$ cat config.mk
export PLATFORM = ihp-sg13g2
export DESIGN_NAME = window_3x3_gen
export DESIGN_NICKNAME = d
export VERILOG_FILES = /design/src/rtl/window_3x3_gen.sv
export SDC_FILE = /design/constraint.sdc
export NUM_CORES = 1
export LEC_CHECK = 0
export ABC_AREA = 1
export BUFFER_PORTS_ARGS = -buffer_cell sg13g2_buf_2
export CAP_MARGIN = 10
export CORE_MARGIN = 35
export CORE_UTILIZATION = 57
export DETAILED_ROUTE_END_ITERATION = 16
export PLACE_DENSITY = 0.82
export SLEW_MARGIN = 20
export SYNTH_ARGS = -nofsm -noshare
export SYNTH_HDL_FRONTEND = slang
export SYNTH_SLANG_ARGS = --single-unit
export TNS_END_PERCENT = 1
$ cat constraint.sdc
create_clock -name clk_in -period 1.5 [get_ports clk_in]
set_input_delay 0.225 -clock clk_in [delete_from_list [all_inputs] [get_ports clk_in]]
set_output_delay 0.225 -clock clk_in [all_outputs]
set_load 0.01 [all_outputs]
$ cat src/rtl/window_3x3_gen.sv
// window_3x3_gen: streaming 3x3 neighbourhood generator feeding the blur stage.
// Keeps two previous image rows in line buffers and shifts a 3x3 window one
// column per accepted pixel. A window is emitted only when it lies entirely
// inside the frame (x>=2, y>=2).
// Handshake: a pixel is accepted on a rising edge when pixel_valid_in and
// ready_out are both high; ready_out is simply !busy_in, and a pixel offered
// while not ready is not consumed and must be held by the source.
// Optional feature macro: WINDOW_GEN_ERROR_EN (sticky flag on valid-while-busy).
module window_3x3_gen #(
  parameter int WIDTH = 8,
  parameter int IMG_W = 64,
  parameter int IMG_H = 64
) (
  input  logic                 clk_in,
  input  logic                 rst_in,
  input  logic [WIDTH-1:0]     pixel_in,
  input  logic                 pixel_valid_in,
  output logic                 ready_out,
  input  logic                 busy_in,
  output logic [3*WIDTH-1:0]   r0_data_out,
  output logic [3*WIDTH-1:0]   r1_data_out,
  output logic [3*WIDTH-1:0]   r2_data_out,
  output logic                 data_valid_out,
  output logic                 frame_done_out,
  output logic                 error_out
);

  localparam int XW = (IMG_W > 1) ? $clog2(IMG_W) : 1;
  localparam int YW = (IMG_H > 1) ? $clog2(IMG_H) : 1;
  localparam logic [XW-1:0] X_LAST = XW'(IMG_W - 1);
  localparam logic [YW-1:0] Y_LAST = YW'(IMG_H - 1);
  localparam logic [XW-1:0] X_TWO  = XW'(2);
  localparam logic [YW-1:0] Y_TWO  = YW'(2);

  logic                accept;
  logic [XW-1:0]       x_q, x_d;
  logic [YW-1:0]       y_q, y_d;
  logic [WIDTH-1:0]    lb0_q [IMG_W];  // row y-2
  logic [WIDTH-1:0]    lb1_q [IMG_W];  // row y-1
  logic [WIDTH-1:0]    l0_rd, l1_rd;
  logic [3*WIDTH-1:0]  win0_q, win0_d;
  logic [3*WIDTH-1:0]  win1_q, win1_d;
  logic [3*WIDTH-1:0]  win2_q, win2_d;
  logic                emit, last_px;
  logic                dv_q, done_q;

  assign ready_out = !busy_in;
  assign accept    = pixel_valid_in && !busy_in;
  assign l0_rd     = lb0_q[x_q];
  assign l1_rd     = lb1_q[x_q];
  assign emit      = accept && (x_q >= X_TWO) && (y_q >= Y_TWO);
  assign last_px   = accept && (x_q == X_LAST) && (y_q == Y_LAST);

  // Next-state for raster position and window shift; everything holds on non-accept cycles.
  always_comb begin
    x_d    = x_q;
    y_d    = y_q;
    win0_d = win0_q;
    win1_d = win1_q;
    win2_d = win2_q;
    if (accept) begin
      if (x_q == X_LAST) begin
        x_d = '0;
        y_d = (y_q == Y_LAST) ? '0 : y_q + YW'(1);
      end else begin
        x_d = x_q + XW'(1);
      end
      win0_d = {win0_q[2*WIDTH-1:0], l0_rd};
      win1_d = {win1_q[2*WIDTH-1:0], l1_rd};
      win2_d = {win2_q[2*WIDTH-1:0], pixel_in};
    end
  end

  // Position counters, window registers and output pulses, cleared by reset.
  always_ff @(posedge clk_in) begin
    if (!rst_in) begin
      x_q    <= '0;
      y_q    <= '0;
      win0_q <= '0;
      win1_q <= '0;
      win2_q <= '0;
      dv_q   <= 1'b0;
      done_q <= 1'b0;
    end else begin
      x_q    <= x_d;
      y_q    <= y_d;
      win0_q <= win0_d;
      win1_q <= win1_d;
      win2_q <= win2_d;
      dv_q   <= emit;
      done_q <= last_px;
    end
  end

  // Line buffers: no reset (stale rows are never emitted because y>=2 gates output).
  always_ff @(posedge clk_in) begin
    if (rst_in && accept) begin
      lb0_q[x_q] <= l1_rd;
      lb1_q[x_q] <= pixel_in;
    end
  end

  assign r0_data_out    = win0_q;
  assign r1_data_out    = win1_q;
  assign r2_data_out    = win2_q;
  assign data_valid_out = dv_q;
  assign frame_done_out = done_q;

`ifdef WINDOW_GEN_ERROR_EN
  logic err_q;

  // Sticky flag: source offered a pixel while downstream was busy.
  always_ff @(posedge clk_in) begin
    if (!rst_in) begin
      err_q <= 1'b0;
    end else if (pixel_valid_in && busy_in) begin
      err_q <= 1'b1;
    end
  end

  assign error_out = err_q;
`else
  assign error_out = 1'b0;
`endif

endmodule

==> reports/metrics.yaml, run 1 <==
floorplanning:
  rows: 110
  die_x_um: 489.7
  floorplan.die_area_mm2: 0.2398
  taps: 0
  start_util: 0.5755
  core_area_mm2: 0.1744
  pin_count: 88
  dieHeight_um: 489.7
critical_path:
  r2r_slack_ns: -0.42
  path_cells: "buf_8, buf_16, buf_16, o21ai_1, nand2_1, nand3_1, nand2_2, nand2_2, nand3_1, nand3_1, nand2_2, buf_8, buf_8, a21oi_1"
  critical_path_required_ns: 1.77
  cpPeakStageDelay_ns: 0.24
  crit_fanout: 8
  r2r-end: "lb0_q[35][6]$_DFFE_PP_"
  arrival_ns: 2.20
  critPathKind: "flop to flop"
  r2r_cells: 14
  endpoint_kind: "flop"
  start_kind: "flop"
  cp_slowest_cell: "dfrbpq_2"
finish:
  final_util: 0.7357
  regArea_mm2: 0.05468
  final_common_cell: "nand2_1"
  stdcell_count: 8455
  antennaDiodeCount: 0
  drive_gt1_frac: 0.1588
  fillers: 6864
  mostFrequentLayoutCells: "nand2_1, tiehi, dfrbpq_1, a21oi_1, nor2_1"
  area_growth_pct: 27.82
  multi_input_area_mm2: 0.03706
  nets: 8456
sta:
  worstMarginPinSlew_ns: 0.3557
  whs_ns: 0.09909
  hold_viol: 0
  timing.fmax_ghz: 0.5195
  finalCriticalPeriod_ns: 1.925
  setup_ws_ns: -0.4248
  fin_setup_tns_ns: -164.01
  fin_skew_ns: 0.01840
  maxSlewHeadroom: 0.8581
  rsz0062_at_grt: "yes"
  setup_viol: 532
  drv_slew: 0
  min_period_over_period: 1.283
  drv_fanout: 1
clock_network:
  clock_sinks: 1116
  cts_max_path_buffers: 4
  cts_buffers: 189
  root_buffer: "buf_16"
  htreeDepth: 5
  cts_tree: "done"
  clk_latency_ns: 0.41
  clk_pin_slew_ns: 0.03
routing:
  drc: 0
  wirelength_um: 256600
  drtIter0Drc: 4586
  wire_per_inst_um: 30.35
  dr.pass1.iters: 9
  detail_route.vias_per_cell: 6.146
  ant_nets: 0
  vias: 51960
global_routing:
  antenna_found_initial: 0
  grt_pass1_wl_um: 372400
  grt_pass1_vias: 49470
  globalRouteTotalUtil: 0.1297
  grt_max_degree: 17
  overflow: 0
logic_synthesis:
  synthCells: 6448
  synth_warnings: 2
  avgSynthCellArea_um2: 15.57
  ys_ff_latch: 1116
  yosysUniqueCellTypes: 32
  ys_seq_area_frac: 0.5446
  mappedNetlistArea_mm2: 0.1004
status:
  violations: "max-fanout violations, negative setup slack"
  status: "finished, violations left"
place:
  placed_cells: 8240
  post-place-ws_ns: -0.6855
  dpl.hpwl_um: 181600
  gp_congestion: 0.5281
  io_buffers: 86
flow_run:
  drv_cap: 0
hold_path:
  whs_path_depth: 3
  worstHoldStart: "pixel_in[4]"
  hold_class: "input pin to flop"
  holdPathEnd: "lb1_q[35][4]$_DFFE_PP_"
power_and_ir_drop:
  p_leak_nw: 4038
  power.density_mw_per_mm2: 596.6
  ir_worst_vdd_uv: 12790
==> worst max-delay path by stage <==
stage / endpoint / slack (ns) / cells after the start
floorplan: lb0_q[2][1]$_DFFE_PP_ / 0.18 / 16
global placement: lb0_q[40][0]$_DFFE_PP_ / -0.45 / 17
detailed placement: lb0_q[42][3]$_DFFE_PP_ / -0.69 / 20
CTS: lb0_q[59][0]$_DFFE_PP_ / -0.36 / 16
global route: lb0_q[27][0]$_DFFE_PP_ / -0.51 / 16
finish: lb0_q[35][6]$_DFFE_PP_ / -0.42 / 14
==> report_power, final <==
part	switching (W)	internal (W)
combinational	0.00334	0.00258
sequential	0.000356	0.0412
clock	0.00960	0.0195
total	0.0133	0.0633
==> per-stage QoR <==
step / cell area [um2] / power [W]
detailed placement: 116500 / 0.04684
global placement: 116500 / 0.04669
CTS: 127000 / 0.07588
global route: 128300 / 0.07790
finish: 128300 / 0.07657
floorplan: 108500 / 0.04465
==> sequential cells by signal (all words and copies together), names as in the netlist, named ones only <==
signal / count
r2_data_out: 24
r1_data_out: 24
y_q: 6
lb0_q: 512
lb1_q: 512
x_q: 6
data_valid_out: 1
r0_data_out: 24
frame_done_out: 1
==> worst max-delay path, delay by kind of cell, from the launching register on <==
kind	cells	cell delay [ns]
and+or+nand+nor	7	0.80
buffers and inverters	5	0.50
DFF	1	0.24
AOI/OAI and AO/OA	2	0.22
==> routing by layer <==
| metal | part of all wire | up-vias | global-route usage | wire, um |
|---|---|---|---|---|
| Metal2 | 0.47 | 24020 | 0.3176 | 121800 |
| Metal4 | 0.11 | 98 | 0.01822 | 28850 |
| Metal3 | 0.41 | 3332 | 0.1953 | 105200 |
| Metal5 | 0.0034 | - | 0.0005431 | 882 |
| Metal1 | - | 24510 | - | - |
==> cells by family (layout without fill, tap and decap cells) <==
family / after synthesis / after routing / share of synthesized area
compound gates: 1091 / 1091 / 0.1016
buf+inv: 868 / 1760 / 0.09485
flops: 1116 / 1116 / 0.5446
mux: 27 / 27 / 0.004880
other cells: 2 / 1117 / 0.0001446
simple gates: 3344 / 3344 / 0.2539
==> area by class of cell <==
cell class	instances	share of cell area
clock inverter	1	0.00008483
inverter	337	0.01562
tie	1117	0.06317
timing repair buffer	1221	0.1352
clock buffer	201	0.07105
sequential	1116	0.4261
multi-input combinational	4462	0.2888
==> cells in the mapped netlist <==
library cell     n  area [um2]
and2_1           8       72.58
nand2_1       2144       15560
nor3_1          23       208.7
dfrbpq_1      1116       54670
buf_8          142        3349
nor3_2           5       81.65
o21ai_1        325        2948
mux2_1          27       489.9
buf_4          159        2308
inv_8            2       36.29
a221oi_1         4       58.06
nand2_2          4       43.55
inv_2           56       406.4
nand3_1        397        3602
nand2b_1       107       970.7
a21o_1           2       25.40
inv_4            1       10.89
nor2_1         586        4253
tielo            1       7.258
inv_1          278        1513
buf_1          104       754.8
and3_1           1       12.70
and4_1           1       14.52
nor2b_1         37       335.7
nor4_1           2       21.77
buf_2          126        1143
tiehi            1       7.258
a21oi_1        607        5507
nand4_1         23       250.4
nor2_2           5       54.43
a22oi_1        153        1660
nor2b_2          1       12.70
==> repair_timing <==
action                                  CTS  global route
hold buffers                              3             0
setup buffers                             7             6
pin swaps                                49            33
resized for setup                       221           238
endpoints found under the setup margin  997           966
hold endpoints to repair                  6             0
No activity file was read; power rests on OpenSTA's default activity.
==> run 2: changes to the inputs <==
--- a/config.mk
+++ b/config.mk
@@ -11,7 +11,7 @@
 export CORE_MARGIN = 35
 export CORE_UTILIZATION = 57
 export DETAILED_ROUTE_END_ITERATION = 16
-export PLACE_DENSITY = 0.82
+export PLACE_DENSITY = 0.77
 export SLEW_MARGIN = 20
 export SYNTH_ARGS = -nofsm -noshare
 export SYNTH_HDL_FRONTEND = slang
==> run 2 against run 1 <==
The run still ends with max-fanout violations, negative setup slack unresolved. Design area up 0.83%. Utilization grew 0.61 points. Cell count up 0.51%. Global-route usage fell by 0.40 points. Highest routed layer unchanged.
==> reports/metrics.yaml, run 2 (synthesized netlist as in run 1, its figures left out) <==
finish:
  fillers: 7231  # was 6,864
  antennaDiodeCount: 0  # unchanged
  multi_input_area_mm2: 0.03704  # was 0.03706 mm2
  design_area_mm2: 0.1294  # was 0.1283 mm2
  drive_gt1_frac: 0.1589  # was 0.1588
  area_growth_pct: 28.89  # was 27.82%
  final_common_cell: "nand2_1"  # unchanged
  regArea_mm2: 0.05468  # about the same
  mostFrequentLayoutCells: "nand2_1, tiehi, dfrbpq_1, a21oi_1, nor2_1"  # unchanged
  largestRegisters: "lb0_q (512), lb1_q (512)"  # unchanged
  nets: 8499  # was 8,456
clock_network:
  htreeDepth: 5  # unchanged
  cts_tree: "done"  # unchanged
  clock_sinks: 1116  # unchanged
  clk_pin_slew_ns: 0.02  # was 0.03 ns
  root_buffer: "buf_16"  # unchanged
  cts_max_path_buffers: 4  # unchanged
  clk_latency_ns: 0.43  # was 0.41 ns
  cts_buffers: 189  # unchanged
critical_path:
  crit_fanout: 8  # unchanged
  endpoint_kind: "flop"  # unchanged
  critPathKind: "flop to flop"  # unchanged
  arrival_ns: 2.24  # was 2.20 ns
  critical_path_required_ns: 1.80  # was 1.77 ns
  start_kind: "flop"  # unchanged
global_routing:
  grt_pass1_vias: 48720  # was 49,470
  use_metal3: 0.1923  # was 0.1953
  grtUsagemetal2: 0.3097  # was 0.3176
  grt_pass1_wl_um: 360700  # was 372,400 um
  globalRouteTotalUtil: 0.1257  # was 0.1297
  antenna_found_initial: 0  # unchanged
  grt_max_degree: 17  # unchanged
  top_usage_layer: "Metal2"  # unchanged
  grtUsagemetal4: 0.01295  # was 0.01822
  overflow: 0  # unchanged
routing:
  drtIter0Drc: 3777  # was 4,586
  wire_per_inst_um: 28.81  # was 30.35 um
  ant_nets: 0  # unchanged
  dr.pass1.iters: 5  # was 9
  drc: 0  # unchanged
  vias: 50540  # was 51,960
  wirelength_um: 244900  # was 256,600 um
  detail_route.vias_per_cell: 5.947  # was 6.146
hold_path:
  hold_class: "input pin to flop"  # unchanged
sta:
  maxSlewHeadroom: 0.8604  # was 0.8581
  drv_fanout: 1  # unchanged
  worstMarginPinSlew_ns: 0.3501  # was 0.3557 ns
  rsz0062_at_grt: "yes"  # unchanged
  drv_slew: 0  # unchanged
  hold_viol: 0  # unchanged
  finalCriticalPeriod_ns: 1.938  # was 1.925 ns
  setup_viol: 553  # was 532
  setup_ws_ns: -0.4376  # was -0.4248 ns
  fin_setup_tns_ns: -171.10  # was -164.01 ns
  fin_skew_ns: 0.02399  # was 0.01840 ns
  timing.fmax_ghz: 0.5161  # was 0.5195 GHz
  min_period_over_period: 1.292  # was 1.283
floorplanning:
  rows: 110  # unchanged
  pin_count: 88  # unchanged
  start_util: 0.5755  # unchanged
  dieHeight_um: 489.7  # unchanged
  taps: 0  # unchanged
  die_x_um: 489.7  # unchanged
  floorplan.die_area_mm2: 0.2398  # unchanged
  core_area_mm2: 0.1744  # unchanged
power_and_ir_drop:
  p_leak_nw: 3916  # was 4038 nW
  swShare: 0.1720  # was 0.1736
  clkPwrFrac: 0.380  # about the same
  power.density_mw_per_mm2: 591.0  # was 596.6 mW/mm2
  p_comb_frac: 0.077  # about the same
  internal-power_w: 0.06332  # was 0.06327 W
  power.share.sequential: 0.543  # about the same
  ir_worst_vdd_uv: 28880  # was 12,790 uV
  switching_power_w: 0.01315  # was 0.01329 W
status:
  status: "finished, violations left"  # unchanged
  violations: "max-fanout violations, negative setup slack"  # unchanged
place:
  dpl-instance-area_mm2: 0.1169  # was 0.1165 mm2
  io_buffers: 86  # unchanged
  dpl.hpwl_um: 181600  # about the same
  gp_congestion: 0.5317  # was 0.5281
flow_run:
  drv_cap: 0  # unchanged
## run 2: changes by cell type in the layout (fill, tap and decap cells not counted), moves of 5 or more
cell     before   now
nand2_1    2028  2012
buf_1       387   419
buf_2       326   321
buf_8       317   345
buf_4       145   117
a21oi_1     579   586
a21oi_2      28    21
buf_16      244   257
nand2_2     120   136
## run 2: power groups by stage
stage | clock, W | combinational, W | sequential (W)
floorplan | 0 | 0.00291 | 0.0417
global placement | 0 | 0.00501 | 0.0418
detailed placement | 0 | 0.00511 | 0.0418
CTS | 0.0290 | 0.00556 | 0.0415
global route | 0.0301 | 0.00630 | 0.0416
finish | 0.0290 | 0.00588 | 0.0415
## run 2: critical path, stage by stage (launching register included)
cell and delay [ns]:
dfrbpq_2 0.25, buf_8 0.12, buf_16 0.08, buf_16 0.07, buf_16 0.07, nand2_2 0.04, nand3_1 0.12, nand3_1 0.07
nand3_1 0.13, nand3_1 0.10, nand3_1 0.24, nand2_2 0.13, buf_8 0.13, buf_8 0.10, buf_8 0.08, nand2_1 0.06
nand2_1 0.04
## run 2: repair_timing
action | in CTS | in global routing
setup buffers | 8 | 10
setup endpoints to repair | 1032 | 941
hold endpoints to repair | 14 | 0
cloned | 0 | 0
hold buffers | 6 | 0
pin swaps | 53 | 36
resized for setup | 238 | 257
## run 2: stage by stage
stage	hold WS, ns	cells	power, W	utilization	setup WS [ns]
2_1_floorplan	0.2692	7563	0.04465	-	0.1751
3_3_place_gp	0.2786	8264	0.04680	0.6696	-0.5490
3_5_place_dp	0.2819	8272	0.04693	0.6700	-0.8844
4_1_cts	0.01913	8488	0.07606	0.7323	-0.3484
5_1_grt	0.02340	8498	0.07797	0.7418	-0.4900
6_report	0.1029	8498	0.07648	0.7418	-0.4376
## run 2: worst paths after layout
kind | from | cells after the start | to | slack [ns]
setup / recovery | flop | 16 | lb0_q[61][4]$_DFFE_PP_ | -0.44
hold / removal | pixel_in[4] | 3 | lb1_q[26][4]$_DFFE_PP_ | 0.10
setup reg to reg | flop | 16 | lb0_q[61][4]$_DFFE_PP_ | -0.44
hold reg to reg | lb0_q[33][2]$_DFFE_PP_ | 2 | lb0_q[33][2]$_DFFE_PP_ | 0.29
## run 2: area by class of cell
cell class,instances,area share
clock buffers,201,0.07046
clock inverters,1,0.00008413
inverters,337,0.01554
multi-input cells,4462,0.2863
flip-flops and latches,1116,0.4226
tie cells,1117,0.06265
repair buffers,1264,0.1424
## run 2: per-layer routing
layer / share of wire / wire [um]
Metal2: 0.50 / 121600
Metal5: 0.0012 / 304
Metal4: 0.087 / 21380
Metal3: 0.41 / 101500
